This design was run with a modified .lib file in place of the original IHP SG13G2 PDK's. Gate delays, capacitances and power were changed (see the excerpt below), so these are not the results of the original IHP SG13G2. The PDK's .lef, .gds and wire RC files are unchanged.

**src/rtl/fetch_pkg.sv**
```systemverilog
// Shared types and constants for the instruction fetch stage and its boot loader.
package fetch_pkg;

    typedef enum logic [1:0] {
        ST_IDLE = 2'd0,
        ST_LOAD = 2'd1,
        ST_RUN  = 2'd2,
        ST_HALT = 2'd3
    } fetch_state_t;

    localparam int          INSTR_W       = 32;
    localparam int          PC_STEP       = 4;
    localparam int          DEF_MEM_BYTES = 1024;
    localparam logic [31:0] DEF_HALT_INST = 32'hFFFF_FFFF;

endpackage

```
**src/rtl/fetch_loader.sv**
```systemverilog
// Boot loader: accepts program words and presents them on a registered memory write port.
module fetch_loader
    import fetch_pkg::*;
#(
    parameter logic [31:0] LOAD_BASE = 32'h0000_0000,
    parameter int          MEM_BYTES = DEF_MEM_BYTES,
    parameter int          AW        = 10
) (
    input  logic               clk,
    input  logic               rst_n,
    input  logic               active,
    input  logic               load_valid,
    input  logic [INSTR_W-1:0] load_data,
    output logic [AW-1:0]      wr_addr,
    output logic [INSTR_W-1:0] wr_data,
    output logic               wr_en,
    output logic               load_ready,
    output logic               load_err
);

    localparam logic [AW-1:0] BASE = LOAD_BASE[AW-1:0];
    localparam logic [AW-1:0] STEP = AW'(PC_STEP);
    localparam logic [AW-1:0] LAST = AW'(MEM_BYTES - PC_STEP);

    logic [AW-1:0] load_ptr;
    logic          accept;

    assign load_ready = active;
    assign accept     = active && load_valid;

    // The write strobe, data and address all come from flops so the memory
    // sees one clean, stable write cycle per accepted word.
    always_ff @(posedge clk or negedge rst_n) begin
        if (!rst_n) begin
            load_ptr <= BASE;
            wr_addr  <= '0;
            wr_data  <= '0;
            wr_en    <= 1'b0;
            load_err <= 1'b0;
        end else begin
            wr_en <= accept;
            if (accept) begin
                wr_addr  <= load_ptr;
                wr_data  <= load_data;
                load_ptr <= load_ptr + STEP;
                if (load_ptr == LAST) begin
                    load_err <= 1'b1;
                end
            end
        end
    end

endmodule

```
**src/rtl/inst_fetch.sv**
```systemverilog
// Fetch stage: PC, IF/ID register and control FSM, with the boot loader sharing the memory port.
module inst_fetch
    import fetch_pkg::*;
#(
    parameter logic [31:0] RESET_PC  = 32'h0000_0000,
    parameter logic [31:0] LOAD_BASE = 32'h0000_0000,
    parameter int          MEM_BYTES = DEF_MEM_BYTES,
    parameter logic [31:0] HALT_INST = DEF_HALT_INST
) (
    input  logic        clk,
    input  logic        rst_n,
    input  logic        load_start,
    input  logic        run_start,
    input  logic        load_valid,
    input  logic [31:0] load_data,
    input  logic        load_last,
    output logic        load_ready,
    output logic        load_err,
    input  logic        stall,
    input  logic        redirect_valid,
    input  logic [31:0] redirect_pc,
    output logic [31:0] imem_addr,
    output logic [31:0] imem_din,
    output logic        imem_memW,
    input  logic [31:0] imem_dout,
    output logic [31:0] ifid_inst,
    output logic [31:0] ifid_pc,
    output logic        ifid_valid,
    output logic        halted,
    output logic [1:0]  fsm_state
);

    localparam int          AW   = $clog2(MEM_BYTES);
    localparam logic [31:0] STEP = 32'(PC_STEP);

    fetch_state_t  state;
    logic [31:0]   pc;
    logic [AW-1:0] wr_addr;

    assign halted    = (state == ST_HALT);
    assign fsm_state = state;
    assign imem_addr = {{(32-AW){1'b0}}, (imem_memW ? wr_addr : pc[AW-1:0])};

    fetch_loader #(
        .LOAD_BASE (LOAD_BASE),
        .MEM_BYTES (MEM_BYTES),
        .AW        (AW)
    ) u_loader (
        .clk        (clk),
        .rst_n      (rst_n),
        .active     (state == ST_LOAD),
        .load_valid (load_valid),
        .load_data  (load_data),
        .wr_addr    (wr_addr),
        .wr_data    (imem_din),
        .wr_en      (imem_memW),
        .load_ready (load_ready),
        .load_err   (load_err)
    );

    always_ff @(posedge clk or negedge rst_n) begin
        if (!rst_n) begin
            state      <= ST_IDLE;
            pc         <= RESET_PC;
            ifid_inst  <= '0;
            ifid_pc    <= '0;
            ifid_valid <= 1'b0;
        end else begin
            case (state)
                ST_IDLE: begin
                    ifid_valid <= 1'b0;
                    if (load_start) begin
                        state <= ST_LOAD;
                    end else if (run_start) begin
                        state <= ST_RUN;
                    end
                end
                ST_LOAD: begin
                    ifid_valid <= 1'b0;
                    if (load_valid && load_last) begin
                        state <= ST_IDLE;
                    end
                end
                ST_RUN: begin
                    if (redirect_valid) begin
                        pc         <= redirect_pc & ~32'd3;
                        ifid_valid <= 1'b0;
                    end else if (!stall && !imem_memW) begin
                        // A trailing loader write owns the address bus, so fetch waits it out.
                        if (imem_dout == HALT_INST) begin
                            state      <= ST_HALT;
                            ifid_valid <= 1'b0;
                        end else begin
                            ifid_inst  <= imem_dout;
                            ifid_pc    <= pc;
                            ifid_valid <= 1'b1;
                            pc         <= pc + STEP;
                        end
                    end
                end
                ST_HALT: begin
                    ifid_valid <= 1'b0;
                    if (run_start) begin
                        state <= ST_RUN;
                        pc    <= pc + STEP;
                    end
                end
                default: state <= ST_IDLE;
            endcase
        end
    end

endmodule

```
**config.mk**
```make
export PLATFORM = ihp-sg13g2
export DESIGN_NAME = inst_fetch
export DESIGN_NICKNAME = d
export VERILOG_FILES = /design/src/rtl/fetch_pkg.sv /design/src/rtl/fetch_loader.sv /design/src/rtl/inst_fetch.sv
export SDC_FILE = /design/constraint.sdc
export NUM_CORES = 1
export LEC_CHECK = 0
export ABC_CLOCK_PERIOD_IN_PS = 1450
export BUFFER_PORTS_ARGS = -buffer_cell sg13g2_buf_2
export CORE_MARGIN = 25
export CORE_UTILIZATION = 30
export DETAILED_ROUTE_END_ITERATION = 10
export LIB_FILES = /design/modified/sg13g2_stdcell_typ_1p20V_25C.lib
export PLACE_DENSITY = 0.49
export SYNTH_ARGS = -nofsm -noshare
export SYNTH_HDL_FRONTEND = slang
export SYNTH_SLANG_ARGS = --single-unit
```
**constraint.sdc**
```tcl
create_clock -name clk -period 1.45 [get_ports clk]
set_clock_uncertainty 0.2 [all_clocks]
set_input_delay 0.0725 -clock clk [delete_from_list [all_inputs] [get_ports clk]]
set_output_delay 0.0725 -clock clk [all_outputs]
set_load 0.01 [all_outputs]
```
**ihp-sg13g2_excerpts/config.mk**
```make
# Some lines of ihp-sg13g2/config.mk
# A value set with ?= is a default, which the design's own settings replace.
export DONT_USE_CELLS += \
sg13g2_lgcp_1 \
sg13g2_sighold \
sg13g2_slgcp_1 \
sg13g2_dfrbp_2
export IO_PLACER_V ?= Metal2
export IO_PLACER_H ?= Metal3
export CORE_MARGIN ?= 17.5
export PLACE_DENSITY ?= 0.65
export MIN_ROUTING_LAYER    ?= Metal2
export MAX_ROUTING_LAYER    ?= Metal5
```
**ihp-sg13g2_excerpts/tech.lef**
```lef
# Some lines of ihp-sg13g2/lef/sg13g2_tech.lef
LAYER Metal2
  TYPE ROUTING ;
  DIRECTION VERTICAL ;
  PITCH 0.48 ;
  WIDTH 0.20 ;
END Metal2
LAYER Metal3
  TYPE ROUTING ;
  DIRECTION HORIZONTAL ;
  PITCH 0.42 ;
  WIDTH 0.20 ;
END Metal3
LAYER Metal4
  TYPE ROUTING ;
  DIRECTION VERTICAL ;
  PITCH 0.48 ;
  WIDTH 0.20 ;
END Metal4
LAYER Metal5
  TYPE ROUTING ;
  DIRECTION HORIZONTAL ;
  PITCH 0.42 ;
  WIDTH 0.20 ;
END Metal5
# Some lines of ihp-sg13g2/lef/sg13g2_stdcell.lef
SITE CoreSite
  CLASS CORE ;
  SIZE 0.48 BY 3.78 ;
END CoreSite
```
**ihp-sg13g2_excerpts/setRC.tcl**
```tcl
# Some lines of ihp-sg13g2/setRC.tcl
# Resistance in kohm and capacitance in pF, per um of wire. Final timing uses extracted values instead.
set_layer_rc -layer Metal2 -resistance 2.53519E-03 -capacitance 1.69121E-04
set_layer_rc -layer Metal3 -resistance 1.54329E-03 -capacitance 1.82832E-04
set_layer_rc -layer Metal4 -resistance 6.31424E-04 -capacitance 1.66454E-04
set_layer_rc -layer Metal5 -resistance 6.84051E-04 -capacitance 8.57431E-05
set_wire_rc -signal -resistance 2.07259E-03 -capacitance 1.73072E-04
set_wire_rc -clock -resistance 2.48603E-03 -capacitance 1.44812E-04
```
**ihp-sg13g2_excerpts/modified/cells.lib**
```liberty
/* modified .lib: these are not the original PDK's values */
/* An excerpt, not the whole library; the values are the modified ones that the flow read. It holds,
   for a selection of cell families, the type with the most instances after synthesis of the first
   run. It also covers part of the worst setup path after synthesis of the first run. Delay tables
   are given for some arcs of that path, cut to the rows and columns near its slews and loads. Where
   several tables fit an arc's edges, the slowest sets its delay; tables that set no delay on this
   path are left out. Further tables are examples, with their first few index points only. Other
   cells, attributes and tables are omitted. */
/* /design/modified/sg13g2_stdcell_typ_1p20V_25C.lib (modified) */
library (sg13g2_stdcell_typ_1p20V_25C) {
  delay_model : table_lookup;
  capacitive_load_unit (1,pf);
  leakage_power_unit : "1pW";
  time_unit : "1ns";
  voltage_unit : "1V";
  nom_voltage : 1.2;
  power_lut_template (POWER_7x7ds1) {
    variable_1 : input_transition_time;
    variable_2 : total_output_net_capacitance;
  }
  lu_table_template (TIMING_DELAY_7x7ds1) {
    variable_1 : input_net_transition;
    variable_2 : total_output_net_capacitance;
  }
  power_lut_template (passive_POWER_7x1ds1) {
    variable_1 : input_transition_time;
  }
  cell (sg13g2_a21oi_1) {
    area : 9.072;
    cell_leakage_power : 51.5147;
    pin (Y) {
      direction : "output";
      function : "!((A1*A2)+B1)";
      max_capacitance : 0.3;
      timing () {
        related_pin : "A1";
        timing_sense : negative_unate;
        timing_type : combinational;
        cell_rise (TIMING_DELAY_7x7ds1) {
          index_1 ("0.0186, 0.0966");
          index_2 ("0.001, 0.0234, 0.039");
          values ( \
            "0.0403428, 0.153685, 0.231113", \
            "0.0624771, 0.181599, 0.259392" \
          );
        }
      }
    }
    pin (A1) {
      direction : "input";
      capacitance : 0.00274267;
      rise_capacitance : 0.00271719;
      fall_capacitance : 0.00276815;
    }
    pin (A2) {
      direction : "input";
      capacitance : 0.00277504;
      rise_capacitance : 0.0028172;
      fall_capacitance : 0.00273288;
    }
    pin (B1) {
      direction : "input";
      capacitance : 0.00261924;
      rise_capacitance : 0.00268341;
      fall_capacitance : 0.00255509;
    }
  }
  cell (sg13g2_and2_1) {
    area : 9.072;
    cell_leakage_power : 83.9421;
    pin (X) {
      direction : "output";
      function : "(A*B)";
      max_capacitance : 0.3;
      timing () {
        related_pin : "A";
        timing_sense : positive_unate;
        timing_type : combinational;
        cell_rise (TIMING_DELAY_7x7ds1) {
          index_1 ("0.0186, 0.0966, 0.174");
          index_2 ("0.001, 0.0234, 0.039");
          values ( \
            "0.0689494, 0.140485, 0.185936", \
            "0.102427, 0.174975, 0.220347", \
            "0.124395, 0.197803, 0.24341" \
          );
        }
      }
    }
    pin (A) {
      direction : "input";
      capacitance : 0.00315277;
      rise_capacitance : 0.00315502;
      fall_capacitance : 0.00315052;
    }
    pin (B) {
      direction : "input";
      capacitance : 0.00314479;
      rise_capacitance : 0.00321098;
      fall_capacitance : 0.0030786;
    }
  }
  cell (sg13g2_buf_1) {
    area : 7.2576;
    cell_leakage_power : 50.7458;
    pin (X) {
      direction : "output";
      function : "A";
      max_capacitance : 0.3;
    }
    pin (A) {
      direction : "input";
      capacitance : 0.002535;
      rise_capacitance : 0.00256786;
      fall_capacitance : 0.00250214;
    }
  }
  cell (sg13g2_buf_16) {
    area : 45.36;
    pin (X) {
      direction : "output";
      function : "A";
      max_capacitance : 4.8;
      timing () {
        related_pin : "A";
        timing_sense : positive_unate;
        timing_type : combinational;
        cell_rise (TIMING_DELAY_7x7ds1) {
          index_1 ("0.0966, 0.174");
          index_2 ("0.001, 0.3744");
          values ( \
            "0.133862, 0.24135", \
            "0.168777, 0.279147" \
          );
        }
      }
    }
    pin (A) {
      direction : "input";
      capacitance : 0.0190959;
      rise_capacitance : 0.0194161;
      fall_capacitance : 0.0187757;
    }
  }
  cell (sg13g2_buf_8) {
    area : 23.5872;
    pin (X) {
      direction : "output";
      function : "A";
      max_capacitance : 2.4;
      timing () {
        related_pin : "A";
        timing_sense : positive_unate;
        timing_type : combinational;
        cell_rise (TIMING_DELAY_7x7ds1) {
          index_1 ("0.0186, 0.0966");
          index_2 ("0.001, 0.1872, 0.312");
          values ( \
            "0.0798947, 0.184057, 0.246787", \
            "0.13396, 0.239804, 0.302321" \
          );
        }
      }
    }
    pin (A) {
      direction : "input";
      capacitance : 0.00959367;
      rise_capacitance : 0.00975391;
      fall_capacitance : 0.00943345;
    }
  }
  cell (sg13g2_dfrbpq_1) {
    area : 48.9888;
    cell_leakage_power : 199.101;
    pin (Q) {
      direction : "output";
      function : "IQ";
      max_capacitance : 0.3;
      timing () {
        related_pin : "CLK";
        timing_sense : non_unate;
        timing_type : rising_edge;
        cell_rise (TIMING_DELAY_7x7ds1) {
          index_1 ("0.0186, 0.0966");
          index_2 ("0.001, 0.0234, 0.039");
          values ( \
            "0.135991, 0.192754, 0.230439", \
            "0.168678, 0.225941, 0.263727" \
          );
        }
      }
    }
    pin (CLK) {
      direction : "input";
      capacitance : 0.00240962;
      rise_capacitance : 0.00258333;
      fall_capacitance : 0.00220696;
      internal_power () {
        rise_power (passive_POWER_7x1ds1) {
          index_1 ("0.0186, 0.0966");
          values ( \
            "0.0113782, 0.0109803" \
          );
        }
      }
    }
    pin (D) {
      direction : "input";
      capacitance : 0.00123507;
      rise_capacitance : 0.00122629;
      fall_capacitance : 0.00124386;
    }
    pin (RESET_B) {
      direction : "input";
      capacitance : 0.00442539;
      rise_capacitance : 0.00443403;
      fall_capacitance : 0.00441819;
    }
    ff (IQ,IQN) {
      clear : "RESET_B'";
      clocked_on : "CLK";
      next_state : "D";
    }
  }
  cell (sg13g2_inv_1) {
    area : 5.4432;
    cell_leakage_power : 36.5419;
    pin (Y) {
      direction : "output";
      function : "!(A)";
      max_capacitance : 0.3;
      timing () {
        related_pin : "A";
        timing_sense : negative_unate;
        timing_type : combinational;
        cell_fall (TIMING_DELAY_7x7ds1) {
          index_1 ("0.0186, 0.0966, 0.174");
          index_2 ("0.001, 0.0234, 0.039");
          values ( \
            "0.0308199, 0.11183, 0.165242", \
            "0.0615105, 0.182668, 0.240997", \
            "0.0781305, 0.235437, 0.304067" \
          );
        }
      }
    }
    pin (A) {
      direction : "input";
      capacitance : 0.00235131;
      rise_capacitance : 0.00239374;
      fall_capacitance : 0.00230888;
    }
  }
  cell (sg13g2_mux2_1) {
    area : 18.144;
    cell_leakage_power : 189.681;
    pin (X) {
      direction : "output";
      function : "(!S*A0)+(S*A1)";
      max_capacitance : 0.3;
      timing () {
        related_pin : "S";
        timing_sense : negative_unate;
        timing_type : combinational;
        when : "(A0 * !A1)";
        cell_fall (TIMING_DELAY_7x7ds1) {
          index_1 ("0.0186, 0.0966");
          index_2 ("0.001, 0.0234, 0.039");
          values ( \
            "0.217613, 0.321354, 0.378073", \
            "0.270027, 0.373655, 0.430566" \
          );
        }
      }
      internal_power () {
        related_pin : "S";
        rise_power (POWER_7x7ds1) {
          index_1 ("0.0186, 0.0966, 0.174");
          index_2 ("0.001, 0.0234");
          values ( \
            "0.00571837, 0.00595814", \
            "0.00566082, 0.00588844", \
            "0.00564116, 0.00582418" \
          );
        }
      }
    }
    pin (A0) {
      direction : "input";
      capacitance : 0.00247469;
      rise_capacitance : 0.00251248;
      fall_capacitance : 0.00243689;
    }
    pin (A1) {
      direction : "input";
      capacitance : 0.0025673;
      rise_capacitance : 0.00260494;
      fall_capacitance : 0.00252966;
    }
    pin (S) {
      direction : "input";
      capacitance : 0.00449478;
      rise_capacitance : 0.00453597;
      fall_capacitance : 0.00445359;
    }
  }
  cell (sg13g2_nand4_1) {
    area : 10.8864;
    cell_leakage_power : 51.2802;
    pin (Y) {
      direction : "output";
      function : "!(A*B*C*D)";
      max_capacitance : 0.3;
      timing () {
        related_pin : "A";
        timing_sense : negative_unate;
        timing_type : combinational;
        cell_rise (TIMING_DELAY_7x7ds1) {
          index_1 ("0.0186, 0.0966, 0.174");
          index_2 ("0.001, 0.0234, 0.039");
          values ( \
            "0.0237113, 0.0789546, 0.11657", \
            "0.045697, 0.116578, 0.15533", \
            "0.0566123, 0.146581, 0.189655" \
          );
        }
      }
    }
    pin (A) {
      direction : "input";
      capacitance : 0.00255522;
      rise_capacitance : 0.0025832;
      fall_capacitance : 0.00252723;
    }
    pin (B) {
      direction : "input";
      capacitance : 0.0026792;
      rise_capacitance : 0.00276521;
      fall_capacitance : 0.00259318;
    }
    pin (C) {
      direction : "input";
      capacitance : 0.00269587;
      rise_capacitance : 0.00279319;
      fall_capacitance : 0.00259855;
    }
    pin (D) {
      direction : "input";
      capacitance : 0.00266941;
      rise_capacitance : 0.00277793;
      fall_capacitance : 0.0025609;
    }
  }
  cell (sg13g2_nor2_1) {
    area : 7.2576;
    cell_leakage_power : 40.6325;
    pin (Y) {
      direction : "output";
      function : "!(A+B)";
      max_capacitance : 0.3;
    }
    pin (A) {
      direction : "input";
      capacitance : 0.00261498;
      rise_capacitance : 0.00259047;
      fall_capacitance : 0.00263949;
    }
    pin (B) {
      direction : "input";
      capacitance : 0.00251039;
      rise_capacitance : 0.00257378;
      fall_capacitance : 0.00244699;
    }
  }
  cell (sg13g2_nor2_2) {
    area : 10.8864;
    pin (Y) {
      direction : "output";
      function : "!(A+B)";
      max_capacitance : 0.3;
      timing () {
        related_pin : "A";
        timing_sense : negative_unate;
        timing_type : combinational;
        cell_rise (TIMING_DELAY_7x7ds1) {
          index_1 ("0.0186, 0.0966, 0.174");
          index_2 ("0.001, 0.0234");
          values ( \
            "0.036243, 0.0977068", \
            "0.0577099, 0.125946", \
            "0.0686232, 0.147872" \
          );
        }
      }
    }
    pin (A) {
      direction : "input";
      capacitance : 0.00499086;
      rise_capacitance : 0.00495154;
      fall_capacitance : 0.00503017;
    }
    pin (B) {
      direction : "input";
      capacitance : 0.00481972;
      rise_capacitance : 0.00494596;
      fall_capacitance : 0.00469346;
    }
  }
  cell (sg13g2_o21ai_1) {
    area : 9.072;
    cell_leakage_power : 98.7792;
    pin (Y) {
      direction : "output";
      function : "!((A1+A2)*B1)";
      max_capacitance : 0.3;
      timing () {
        related_pin : "A1";
        timing_sense : negative_unate;
        timing_type : combinational;
        cell_rise (TIMING_DELAY_7x7ds1) {
          index_1 ("0.0186, 0.0966, 0.174");
          index_2 ("0.001, 0.0234, 0.039");
          values ( \
            "0.0541416, 0.181138, 0.268097", \
            "0.0772321, 0.207386, 0.294574", \
            "0.092246, 0.22985, 0.317357" \
          );
        }
      }
      internal_power () {
        related_pin : "B1";
        rise_power (POWER_7x7ds1) {
          index_1 ("0.0186, 0.0966, 0.174");
          index_2 ("0.001, 0.0234, 0.039");
          values ( \
            "0.00176066, 0.00229458, 0.00228666", \
            "0.00160122, 0.0020492, 0.00208971", \
            "0.00175537, 0.00189881, 0.00204057" \
          );
        }
      }
    }
    pin (A1) {
      direction : "input";
      capacitance : 0.00306811;
      rise_capacitance : 0.0031524;
      fall_capacitance : 0.00298382;
    }
    pin (A2) {
      direction : "input";
      capacitance : 0.00303995;
      rise_capacitance : 0.00321006;
      fall_capacitance : 0.00286983;
    }
    pin (B1) {
      direction : "input";
      capacitance : 0.00292076;
      rise_capacitance : 0.00300265;
      fall_capacitance : 0.00283887;
    }
  }
  cell (sg13g2_or2_1) {
    area : 9.072;
    cell_leakage_power : 71.2349;
    pin (X) {
      direction : "output";
      function : "(A+B)";
      max_capacitance : 0.3;
    }
    pin (A) {
      direction : "input";
      capacitance : 0.0025675;
      rise_capacitance : 0.00255767;
      fall_capacitance : 0.00257732;
    }
    pin (B) {
      direction : "input";
      capacitance : 0.002389;
      rise_capacitance : 0.00244292;
      fall_capacitance : 0.00233508;
    }
  }
  cell (sg13g2_or4_1) {
    area : 14.5152;
    pin (X) {
      direction : "output";
      function : "(A+B+C+D)";
      max_capacitance : 0.3;
      timing () {
        related_pin : "B";
        timing_sense : positive_unate;
        timing_type : combinational;
        cell_fall (TIMING_DELAY_7x7ds1) {
          index_1 ("0.0186, 0.0966");
          index_2 ("0.001, 0.0234");
          values ( \
            "0.168632, 0.24948", \
            "0.193301, 0.274295" \
          );
        }
      }
    }
    pin (A) {
      direction : "input";
      capacitance : 0.00269136;
      rise_capacitance : 0.00270506;
      fall_capacitance : 0.00267767;
    }
    pin (B) {
      direction : "input";
      capacitance : 0.00259704;
      rise_capacitance : 0.00263354;
      fall_capacitance : 0.00256054;
    }
    pin (C) {
      direction : "input";
      capacitance : 0.00256297;
      rise_capacitance : 0.00261598;
      fall_capacitance : 0.00250996;
    }
    pin (D) {
      direction : "input";
      capacitance : 0.00247758;
      rise_capacitance : 0.00258603;
      fall_capacitance : 0.00236913;
    }
  }
  cell (sg13g2_tielo) {
    area : 7.2576;
    cell_leakage_power : 45.1214;
    pin (L_LO) {
      direction : "output";
      function : "0";
    }
  }
  cell (sg13g2_xnor2_1) {
    area : 14.5152;
    cell_leakage_power : 79.8545;
    pin (Y) {
      direction : "output";
      function : "!(A^B)";
      max_capacitance : 0.3;
      timing () {
        related_pin : "A";
        timing_sense : non_unate;
        timing_type : combinational;
        cell_rise (TIMING_DELAY_7x7ds1) {
          index_1 ("0.0186, 0.0966");
          index_2 ("0.001, 0.0234, 0.039");
          values ( \
            "0.0478686, 0.164045, 0.243185", \
            "0.0721053, 0.192353, 0.271814" \
          );
        }
      }
    }
    pin (A) {
      direction : "input";
      capacitance : 0.00449743;
      rise_capacitance : 0.00452398;
      fall_capacitance : 0.00447088;
    }
    pin (B) {
      direction : "input";
      capacitance : 0.00407065;
      rise_capacitance : 0.00408769;
      fall_capacitance : 0.00405361;
    }
  }
}
```
Results with the modified .lib:
# Cells and area after synthesis of the first run, for the excerpt's cell types

Instances and area:

| cell                          | number | total area (sq um) |
|---|---|---|
| dfrbpq_1                      | 145    | 7103.4 |
| mux2_1                        | 106    | 1923.3 |
| o21ai_1                       | 49     | 444.5 |
| buf_1                         | 34     | 246.8 |
| nand4_1                       | 31     | 337.5 |
| a21oi_1                       | 21     | 190.5 |
| inv_1                         | 21     | 114.3 |
| nor2_1                        | 19     | 137.9 |
| and2_1                        | 11     | 99.8 |
| buf_8                         | 7      | 165.1 |
| buf_16                        | 6      | 272.2 |
| xnor2_1                       | 5      | 72.6 |
| or2_1                         | 5      | 45.4 |
| or4_1                         | 2      | 29.0 |
| nor2_2                        | 2      | 21.8 |
| tielo                         | 1      | 7.3 |
| types not in the excerpt (17) | 156    | 1703.2 |
| all cells                     | 621    | 12914.4 |

# Worst setup path after synthesis of the first run, arc by arc

Ideal clock, no wire load.

Path kind: reg2reg
Launch clock arrival: 0.0000 ns

Arc by arc:

| cell     | arc      | edge in and out | input transition (ns) | load (pF) | cell delay (ns) | output arrival (ns) |
|---|---|---|---|---|---|---|
| dfrbpq_1 | CLK -> Q | rise -> rise    | 0.0000                | 0.0198    | 0.1756          | 0.1756 |
| buf_8    | A -> X   | rise -> rise    | 0.0776                | 0.0203    | 0.1317          | 0.3073 |
| inv_1    | A -> Y   | rise -> fall    | 0.0377                | 0.0103    | 0.0759          | 0.3832 |
| or4_1    | B -> X   | fall -> fall    | 0.0630                | 0.0110    | 0.2188          | 0.6020 |
| nor2_2   | A -> Y   | fall -> rise    | 0.0629                | 0.0098    | 0.0740          | 0.6759 |
| buf_8    | A -> X   | rise -> rise    | 0.0580                | 0.1256    | 0.1774          | 0.8534 |
| buf_16   | A -> X   | rise -> rise    | 0.1080                | 0.0454    | 0.1518          | 1.0052 |
| mux2_1   | S -> X   | rise -> fall    | 0.0418                | 0.0012    | 0.2343          | 1.2395 |

Arrival time: 1.2395 ns
Required time: 1.1384 ns
Path slack: -0.1011 ns

Results with the modified .lib:
==> results.sh, run 1 <==
export IMPL_areaGrowthSynthToFinish_pct=58.8
export IMPL_cap_viol_max_count=0
export IMPL_die_h_um=257
export IMPL_worst_path_max_fanout=7
export IMPL_wl_per_cell_um=31.2
export IMPL_yosysSeqAreaShare_pct=55.0
export IMPL_cp_arrival_ns=1.41
export IMPL_cts_buffers=49
export IMPL_outcome="finished, violations left"
export IMPL_tap_cells=0
export IMPL_viasPerCell=5.55
export IMPL_cp_cell_sequence="buf_8 -> buf_16 -> mux2_1 -> buf_2"
export IMPL_port_buffers=210
export IMPL_io_pins=239
export IMPL_crit_path_max_incr_delay_ns=0.24
export IMPL_hold_viol_final=4
export IMPL_grt_pass1_vias=7160
export IMPL_worst_pin_slew_ns=0.315
export IMPL_syn_area_um2=12900
export IMPL_synth_most_common_cell="dfrbpq_1"
export IMPL_grt_pass1_wl_um=53000
export IMPL_layout_drive_gt1_share_pct=32.3
export IMPL_worstSetupStartpointType="register"
export IMPL_ys_ff_latch=145
export IMPL_antenna_found_initial=0
export IMPL_ant_nets=0
export IMPL_drt_total_wl_um=37000
export IMPL_p_per_area_nw_per_um2=568
export IMPL_hold_worst_slack_ns=-0.165
export IMPL_rows=54
export IMPL_synth_top_area_share_pct=55.0
export IMPL_setup_slack_ns=-0.228
export IMPL_drv_slew=0
export IMPL_ys_types=33
export IMPL_slew_headroom_pct=87.4
export IMPL_cts_clk_slew_worst_paths_ns=0.04
export IMPL_design_die_area_um2=66300
export IMPL_grtUsageTotal_pct=7.17
export IMPL_cts_sinks=145
export IMPL_synthFlopType="dfrbpq_1"
export IMPL_crit_slowest_cell="mux2_1"
export IMPL_worst_setup_path_end_kind="output pin"
export IMPL_n_antenna_cell=0
export IMPL_grt_max_degree=17
export IMPL_drc=0
export IMPL_nets=1275
export IMPL_num_vias=6570
export IMPL_firstDrtPassIters=4
export IMPL_drv_fanout=1
export IMPL_path_buf_inv=3
export IMPL_synthCells=621
export IMPL_die_w_um=257
export IMPL_clkLatencyLatePin_ns=0.60
export IMPL_netlist_top_cells_count="145 x dfrbpq_1, 106 x mux2_1, 49 x o21ai_1"
export IMPL_violations="negative hold slack, max-fanout violations, negative setup slack"
export IMPL_post_route_period_util_pct=116
export IMPL_setup_violations_final=101
export IMPL_globalplace_congestion=0.578
export IMPL_synth_warnings=1
export IMPL_syn_area_per_cell_um2=20.8
export IMPL_start_util_pct=30.6
export IMPL_grt_overflow=0
export IMPL_cts_buffer_depth=3
export IMPL_h_tree_depth=5
export IMPL_min_path_type="in -> reg"
export IMPL_coreArea_um2=42200
export IMPL_vdd_ir_drop_max_uv=76100
export IMPL_drtIter0Drc=266
export IMPL_min_period_ns=1.68
export IMPL_yosysTopAreaCell="dfrbpq_1"
export IMPL_p_total_mw=11.7
export IMPL_yosys_top_cells_area="dfrbpq_1 55%, mux2_1 15%, o21ai_1 3.4%, nand4_1 2.6%, a221oi_1 2.1%"
export IMPL_rsz0062_at_grt="true"
export IMPL_power_leakage_nw=1110
export IMPL_post_dp_hpwl_um=27500
export IMPL_root_buffer="buf_8"
export IMPL_cts_tree="built"
export IMPL_path_delay_family="buffers and inverters"
export IMPL_cp_required_ns=1.18
export IMPL_n_fill_cell=2400
export IMPL_path_class="reg -> out"
export IMPL_clock_fmax_mhz=596
-- kinds of logic (layout without fill, tap and decap cells) --
family / count (synthesis) / in the layout / synth area share [%]
DFF: 145 / 145 / 55.0
buffers and inverters: 97 / 635 / 8.51
AOI/OAI and AO/OA: 114 / 114 / 9.31
other: 1 / 26 / 0.0562
and+or+nand+nor: 150 / 150 / 11.3
xor gates and xnor gates: 8 / 8 / 0.899
muxes: 106 / 106 / 14.9
-- state kept, by name, summed over array words and instances, names as in the netlist --
register,count
ifid_inst,32
u_loader.wr_data,32
ifid_pc,30
pc,30
u_loader.load_ptr,8
u_loader.wr_addr,8
fsm_state,2
ifid_valid,1
u_loader.load_err,1
u_loader.wr_en,1
-- power by group --
part           total, mW  internal [mW]  switching (mW)
registers           6.19           6.04           0.149
logic               1.40          0.685           0.718
clock network       4.06           2.56            1.49
-- tightest hold or removal path: stages --
cell,delay [ns]
buf_2,0.08
or2_1,0.13
buf_8,0.13
buf_1,0.10
nand4_1,0.05
o21ai_1,0.04
-- area by class of cell --
cell class | count | area [µm²] | share of cell area (%)
sequential | 145 | 7110 | 34.7
tie | 26 | 189 | 0.920
clock buffer | 64 | 1610 | 7.86
timing repair buffer | 550 | 6680 | 32.5
multi-input combinational | 378 | 4790 | 23.4
inverter | 21 | 134 | 0.655
-- per-stage QoR --
step | cells | setup TNS, ns | worst slack [ns] | util (%) | instance area, µm²
after floorplan | 646 | 0 | 0.00861 | - | 13100
after global placement | 961 | -17.97 | -0.268 | 37.4 | 15800
after detailed placement | 961 | -17.43 | -0.266 | 37.4 | 15800
after CTS | 1154 | -11.48 | -0.261 | 47.3 | 20000
after global routing | 1184 | -25.54 | -0.402 | 48.6 | 20500
final | 1184 | -13.49 | -0.228 | 48.6 | 20500
-- layout by cell type (no fill, tap or decap), types with 4 or more instances in the layout --
cell           Yosys  final
nand3_1           20     20
a22oi_1           14     14
nand2_1           21     18
a21oi_2            0      7
a21o_1            11     11
inv_1             21     18
a221oi_1          19     19
dlygate4sd3_1      0    123
a21oi_1           21     14
and3_1             5      4
nor2_1            19     15
xnor2_1            5      5
nor2b_1            7      5
buf_1             34    141
buf_16             6     27
mux2_1           106    106
tielo              1     26
nand4_1           31     31
buf_8              7     74
and2_1            11     10
nor4_2             3      4
nor2_2             2      6
nand2b_1           8      8
or2_1              5      5
o21ai_1           49     49
nor4_1             6      5
buf_2             22    244
dfrbpq_1         145    141
dfrbpq_2           0      4
buf_4              7      5
-- final timing paths --
kind	startpoint	to	slack, ns	cells past startpoint
setup / recovery	u_loader.wr_en	imem_addr[4]	-0.23	4
hold / removal	stall	ifid_valid	-0.16	6
setup reg to reg	u_loader.wr_en	ifid_pc[15]	-0.15	6
hold reg to reg	u_loader.load_ptr[2]	u_loader.load_ptr[2]	0.04	1
max in group asynchronous	rst_n	pc[11]	0.37	5
min in group asynchronous	rst_n	ifid_inst[9]	0.21	3
-- layer usage --
metal | track usage (%) | up-vias | wire length [µm]
Metal1 | - | 3436 | -
Metal2 | 16.8 | 3065 | 19200
Metal3 | 12.3 | 69 | 17400
Metal4 | 0 | 0 | 317
Metal5 | 0 | - | 0
-- repair_timing --
action                                  in CTS  in global routing
hold buffers                               101                 50
endpoints found under the setup margin     126                107
pin swaps                                   19                 19
setup buffers                               29                 10
gates resized for setup                     85                 21
endpoints found under the hold margin      190                 52
No activity file was read; power rests on OpenSTA's default activity.
==> run 2: changes to the inputs <==
--- a/config.mk
+++ b/config.mk
@@ -8,10 +8,10 @@
 export ABC_CLOCK_PERIOD_IN_PS = 1450
 export BUFFER_PORTS_ARGS = -buffer_cell sg13g2_buf_2
 export CORE_MARGIN = 25
-export CORE_UTILIZATION = 30
+export CORE_UTILIZATION = 35
 export DETAILED_ROUTE_END_ITERATION = 10
 export LIB_FILES = /design/modified/sg13g2_stdcell_typ_1p20V_25C.lib
-export PLACE_DENSITY = 0.49
+export PLACE_DENSITY = 0.56
 export SYNTH_ARGS = -nofsm -noshare
 export SYNTH_HDL_FRONTEND = slang
 export SYNTH_SLANG_ARGS = --single-unit
Results with the modified .lib:
==> results.sh, run 2 (same netlist as run 1, synthesis figures left out) <==
export IMPL_multi_input_area_um2=4730
export IMPL_pwr_share_seq_pct=53.5
export IMPL_design_die_area_um2=58600
export IMPL_cp_cell_sequence="buf_8 -> buf_16 -> mux2_1 -> buf_2"
export IMPL_crit_slowest_cell="mux2_1"
export IMPL_grtUsagemetal2_pct=18.9
export IMPL_post_dp_hpwl_um=26800
export IMPL_violations="negative hold slack, max-fanout violations, negative setup slack"
export IMPL_firstDrtPassIters=4
export IMPL_drv_fanout=1
export IMPL_grt_max_degree=17
export IMPL_num_vias=6557
export IMPL_crit_path_max_incr_delay_ns=0.27
export IMPL_seqCellArea_um2=7110
export IMPL_viasPerCell=5.74
export IMPL_r2r_slack_ns=-0.19
export IMPL_slew_headroom_pct=87.7
export IMPL_min_period_ns=1.70
export IMPL_power_switching_mw=2.34
export IMPL_clkLatencyLatePin_ns=0.61
export IMPL_root_buffer="buf_8"
export IMPL_final_cell_mix="233 x buf_2, 141 x dfrbpq_1, 129 x buf_1"
export IMPL_dp_slack_ns=-0.193
export IMPL_setup_violations_final=101
export IMPL_cp_arrival_ns=1.43
export IMPL_regToRegEndpoint="ifid_inst[1]"
export IMPL_hold_depth=6
export IMPL_n_fill_cell=1895
export IMPL_grt_pass1_vias=6884
export IMPL_reg_top3="ifid_inst x32, u_loader.wr_data x32"
export IMPL_drv_slew=0
export IMPL_hold_viol_final=6
export IMPL_grtUsageTotal_pct=7.94
export IMPL_cts_sinks=145
export IMPL_rsz0062_at_grt="true"
export IMPL_cts_tree="built"
export IMPL_port_buffers=210
export IMPL_drt_total_wl_um=36500
export IMPL_wl_per_cell_um=32.0
export IMPL_h_tree_depth=5
export IMPL_rows=50
export IMPL_post_route_util_pct=54.6
export IMPL_r2r_start="u_loader.wr_en"
export IMPL_p_per_area_nw_per_um2=587
export IMPL_cts_buffers=49
export IMPL_path_class="reg -> out"
export IMPL_ant_nets=0
export IMPL_globalplace_congestion=0.609
export IMPL_n_antenna_cell=0
export IMPL_hold_worst_slack_ns=-0.189
export IMPL_areaGrowthSynthToFinish_pct=53.1
export IMPL_min_from="stall"
export IMPL_worstSetupStartpointType="register"
export IMPL_outcome="finished, violations left"
export IMPL_grt_metal3_usage_pct=13.4
export IMPL_die_h_um=242
export IMPL_cap_viol_max_count=0
export IMPL_stdcell_count=1142
export IMPL_path_buf_inv=3
export IMPL_start_util_pct=35.7
export IMPL_drtIter0Drc=397
export IMPL_switching_share_pct=20.2
export IMPL_power_leakage_nw=856
export IMPL_io_pins=239
export IMPL_internal_power_mw=9.26
export IMPL_tns_ns=-14.79
export IMPL_antenna_found_initial=0
export IMPL_post_route_period_util_pct=117
export IMPL_tap_cells=0
export IMPL_cts_clk_slew_worst_paths_ns=0.04
export IMPL_cts_buffer_depth=3
export IMPL_drc=0
export IMPL_grt_util_metal4_pct=0.0520
export IMPL_placed_cells=952
export IMPL_nets=1233
export IMPL_grt_overflow=0
export IMPL_worst_path_max_fanout=8
export IMPL_grt_busiest_layer="Metal2"
export IMPL_r2r_worst_path_cells=8
export IMPL_die_w_um=242
export IMPL_setup_slack_ns=-0.251
export IMPL_vdd_ir_drop_max_uv=8370
export IMPL_min_path_type="in -> reg"
export IMPL_combPwrFrac_pct=11.7
export IMPL_layout_drive_gt1_share_pct=30.8
export IMPL_clockPowerShare_pct=34.8
export IMPL_p_total_mw=11.6
export IMPL_coreArea_um2=36200
export IMPL_worst_pin_slew_ns=0.308
export IMPL_hold_end="fsm_state[0]"
export IMPL_final_common_cell="buf_2"
export IMPL_grt_pass1_wl_um=52000
export IMPL_path_delay_family="buffers and inverters"
export IMPL_cp_required_ns=1.18
export IMPL_worst_setup_path_end_kind="output pin"
export IMPL_clock_fmax_mhz=588
==> run 2: changes by cell type in the layout (fill, tap and decap cells not counted), moves of 4 or more <==
cell	delta
buf_2	-11
a21oi_2	-7
buf_8	-8
buf_16	-4
buf_4	+6
a21oi_1	+7
buf_1	-12
dlygate4sd3_1	-13
==> run 2: what timing repair did <==
action | in CTS | in global routing
gates cloned | 0 | 0
setup buffers | 9 | 9
hold endpoints to repair | 121 | 43
hold buffers | 100 | 41
setup endpoints to repair | 89 | 107
pin swaps | 12 | 12
gates resized for setup | 41 | 28
==> run 2: worst max-delay path by stage <==
| stage | startpoint | end | slack, ns | cells after the start |
|---|---|---|---|---|
| detailed placement | imem_dout[2] | pc[25] | -0.19 | 8 |
| CTS | u_loader.wr_en | imem_addr[6] | -0.26 | 4 |
| global placement | imem_dout[2] | pc[25] | -0.19 | 8 |
| finish | u_loader.wr_en | imem_addr[6] | -0.25 | 4 |
| floorplan | fsm_state[1] | ifid_pc[13] | 0.009 | 7 |
| global route | u_loader.wr_en | imem_addr[6] | -0.41 | 4 |
==> run 2: metrics by stage <==
step / hold slack (ns) / cell area [µm²]
final: -0.189 / 19800
after global routing: -0.162 / 19800
after CTS: -0.198 / 19300
after detailed placement: 0.0309 / 15700
after global placement: 0.0298 / 15700
after floorplan: -0.0431 / 13100
==> run 2: area by class of cell <==
cell class              count  area share, %
inverters                  21          0.652
flip-flops and latches    145           36.0
tie cells                  26          0.955
clock buffers              64           8.16
multi-input cells         378           23.9
repair buffers            508           30.3
==> run 2: tightest hold or removal path: cells and delay by family <==
kind	cells	cell delay, ns
buffers and inverters	3	0.28
AOI/OAI and AO/OA	1	0.05
and+or+nand+nor	2	0.17
==> run 2: power by group through the flow <==
stage | Clock, mW | Combinational, mW | Sequential [mW]
finish | 4.04 | 1.36 | 6.20
global route | 4.30 | 1.49 | 6.23
CTS | 4.07 | 1.33 | 6.20
detailed placement | 0 | 1.15 | 6.26
global placement | 0 | 1.16 | 6.25
floorplan | 0 | 0.456 | 6.31
==> run 2: per-layer routing <==
layer,vias to the layer above,wire length [µm]
Metal1,3341,-
Metal3,106,16900
Metal5,-,0
Metal4,0,609
Metal2,3110,19000
==> run 3: changes to the inputs <==
--- a/config.mk
+++ b/config.mk
@@ -12,6 +12,7 @@
 export DETAILED_ROUTE_END_ITERATION = 10
 export LIB_FILES = /design/modified/sg13g2_stdcell_typ_1p20V_25C.lib
 export PLACE_DENSITY = 0.56
+export RECOVER_POWER = 50
 export SYNTH_ARGS = -nofsm -noshare
 export SYNTH_HDL_FRONTEND = slang
 export SYNTH_SLANG_ARGS = --single-unit
Results with the modified .lib:
==> results.sh, run 3 (same netlist as run 1, synthesis figures left out) <==
export IMPL_r2r_start="fsm_state[0]"
export IMPL_worst_pin_slew_ns=0.378
export IMPL_clock_fmax_mhz=586
export IMPL_coreArea_um2=36200
export IMPL_p_total_mw=11.6
export IMPL_wl_per_cell_um=32.0
export IMPL_viasPerCell=5.79
export IMPL_min_path_type="in -> reg"
export IMPL_firstDrtPassIters=5
export IMPL_layout_drive_gt1_share_pct=28.7
export IMPL_grtUsageTotal_pct=7.94
export IMPL_path_class="reg -> out"
export IMPL_areaGrowthSynthToFinish_pct=52.3
export IMPL_grt_max_degree=17
export IMPL_clkLatencyLatePin_ns=0.61
export IMPL_crit_slowest_cell="mux2_1"
export IMPL_globalplace_congestion=0.609
export IMPL_drc=0
export IMPL_p_per_area_nw_per_um2=588
export IMPL_grt_overflow=0
export IMPL_vdd_ir_drop_max_uv=8370
export IMPL_antenna_found_initial=0
export IMPL_r2r_slack_ns=-0.22
export IMPL_final_common_cell="buf_2"
export IMPL_setup_slack_ns=-0.256
export IMPL_num_vias=6610
export IMPL_die_w_um=242
export IMPL_n_antenna_cell=0
export IMPL_h_tree_depth=5
export IMPL_root_buffer="buf_8"
export IMPL_design_die_area_um2=58600
export IMPL_port_buffers=210
export IMPL_outcome="finished, violations left"
export IMPL_cap_viol_max_count=0
export IMPL_cts_clk_slew_worst_paths_ns=0.04
export IMPL_stdcell_area_um2=19700
export IMPL_worst_setup_path_end_kind="output pin"
export IMPL_nets=1233
export IMPL_dp_slack_ns=-0.193
export IMPL_hold_depth=6
export IMPL_reg_top3="ifid_inst x32, u_loader.wr_data x32"
export IMPL_worstSetupStartpointType="register"
export IMPL_drt_total_wl_um=36500
export IMPL_cts_buffer_depth=3
export IMPL_post_route_period_util_pct=118
export IMPL_cts_sinks=145
export IMPL_tap_cells=0
export IMPL_worst_path_max_fanout=8
export IMPL_violations="negative hold slack, max-fanout violations, negative setup slack"
export IMPL_slew_headroom_pct=84.9
export IMPL_rows=50
export IMPL_cp_arrival_ns=1.43
export IMPL_final_cell_mix="216 x buf_2, 152 x buf_1, 142 x dfrbpq_1"
export IMPL_dpl_cell_area_um2=15700
export IMPL_tns_ns=-19.19
export IMPL_rsz0062_at_grt="true"
export IMPL_cts_tree="built"
export IMPL_regToRegEndpoint="u_loader.wr_data[15]"
export IMPL_post_dp_hpwl_um=26800
export IMPL_grt_pass1_vias=6884
export IMPL_crit_path_max_incr_delay_ns=0.27
export IMPL_drv_fanout=1
export IMPL_power_leakage_nw=858
export IMPL_post_route_util_pct=54.3
export IMPL_die_h_um=242
export IMPL_io_pins=239
export IMPL_min_period_ns=1.71
export IMPL_grt_pass1_wl_um=52000
export IMPL_drtIter0Drc=331
export IMPL_hold_end="fsm_state[0]"
export IMPL_setup_violations_final=136
export IMPL_hold_worst_slack_ns=-0.193
export IMPL_start_util_pct=35.7
export IMPL_cp_cell_sequence="buf_8 -> buf_16 -> mux2_1 -> buf_2"
export IMPL_min_from="stall"
export IMPL_r2r_worst_path_cells=5
export IMPL_cp_required_ns=1.18
export IMPL_hold_viol_final=6
export IMPL_cts_buffers=49
export IMPL_ant_nets=0
export IMPL_drv_slew=0
[run 3: changes by cell type in the layout (fill, tap and decap cells not counted)]
cell,previous run,this run
buf_2,233,216
buf_1,129,152
dfrbpq_1,141,142
dfrbpq_2,4,3
buf_8,66,63
buf_4,11,8
[run 3: layer usage]
layer	wire (µm)	vias to the layer above	global-route usage, %
Metal5	0	-	0
Metal4	762	0	0.0520
Metal3	17000	147	13.4
Metal2	18800	3125	18.9
Metal1	-	3338	-
[run 3: metrics by stage]
stage	cells	hold slack (ns)
floorplan	646	-0.0431
detailed placement	952	0.0309
finish	1142	-0.193
global placement	952	0.0298
CTS	1124	-0.198
global route	1142	-0.162
[run 3: worst max-delay path by stage]
| stage | start | end | slack (ns) | depth (start not counted) |
|---|---|---|---|---|
| after floorplan | fsm_state[1] | ifid_pc[13] | 0.009 | 7 |
| after global placement | imem_dout[2] | pc[25] | -0.19 | 8 |
| after detailed placement | imem_dout[2] | pc[25] | -0.19 | 8 |
| after CTS | u_loader.wr_en | imem_addr[6] | -0.26 | 4 |
| after global routing | u_loader.wr_en | imem_addr[6] | -0.41 | 4 |
| final | u_loader.wr_en | imem_addr[6] | -0.26 | 4 |
[run 3: timing repair]
item,CTS,global route
pin swaps,12,12
endpoints found under the setup margin,89,107
hold endpoints to repair,121,43
gates resized for setup,41,28
setup buffers,9,9
hold buffers,100,41
[run 3: final cells by class]
| cell class | instances | area [µm²] |
|---|---|---|
| Fill cell | 1915 | 16500 |
| Timing Repair Buffer | 508 | 5890 |
| Multi-Input combinational cell | 378 | 4730 |
| Inverter | 21 | 129 |
| Clock buffer | 64 | 1610 |
| Tie cell | 26 | 189 |
| Sequential cell | 145 | 7110 |
[run 3: worst max-delay path: cells and delay by family, from the launching register on]
kind     cells  cell delay, ns
mux          1            0.27
buf+inv      3            0.39
flops        1            0.17
[run 3: report_power, final]
part / switching (mW) / total [mW] / internal, mW
combinational: 0.710 / 1.34 / 0.630
clock: 1.47 / 4.03 / 2.56
sequential: 0.152 / 6.20 / 6.05
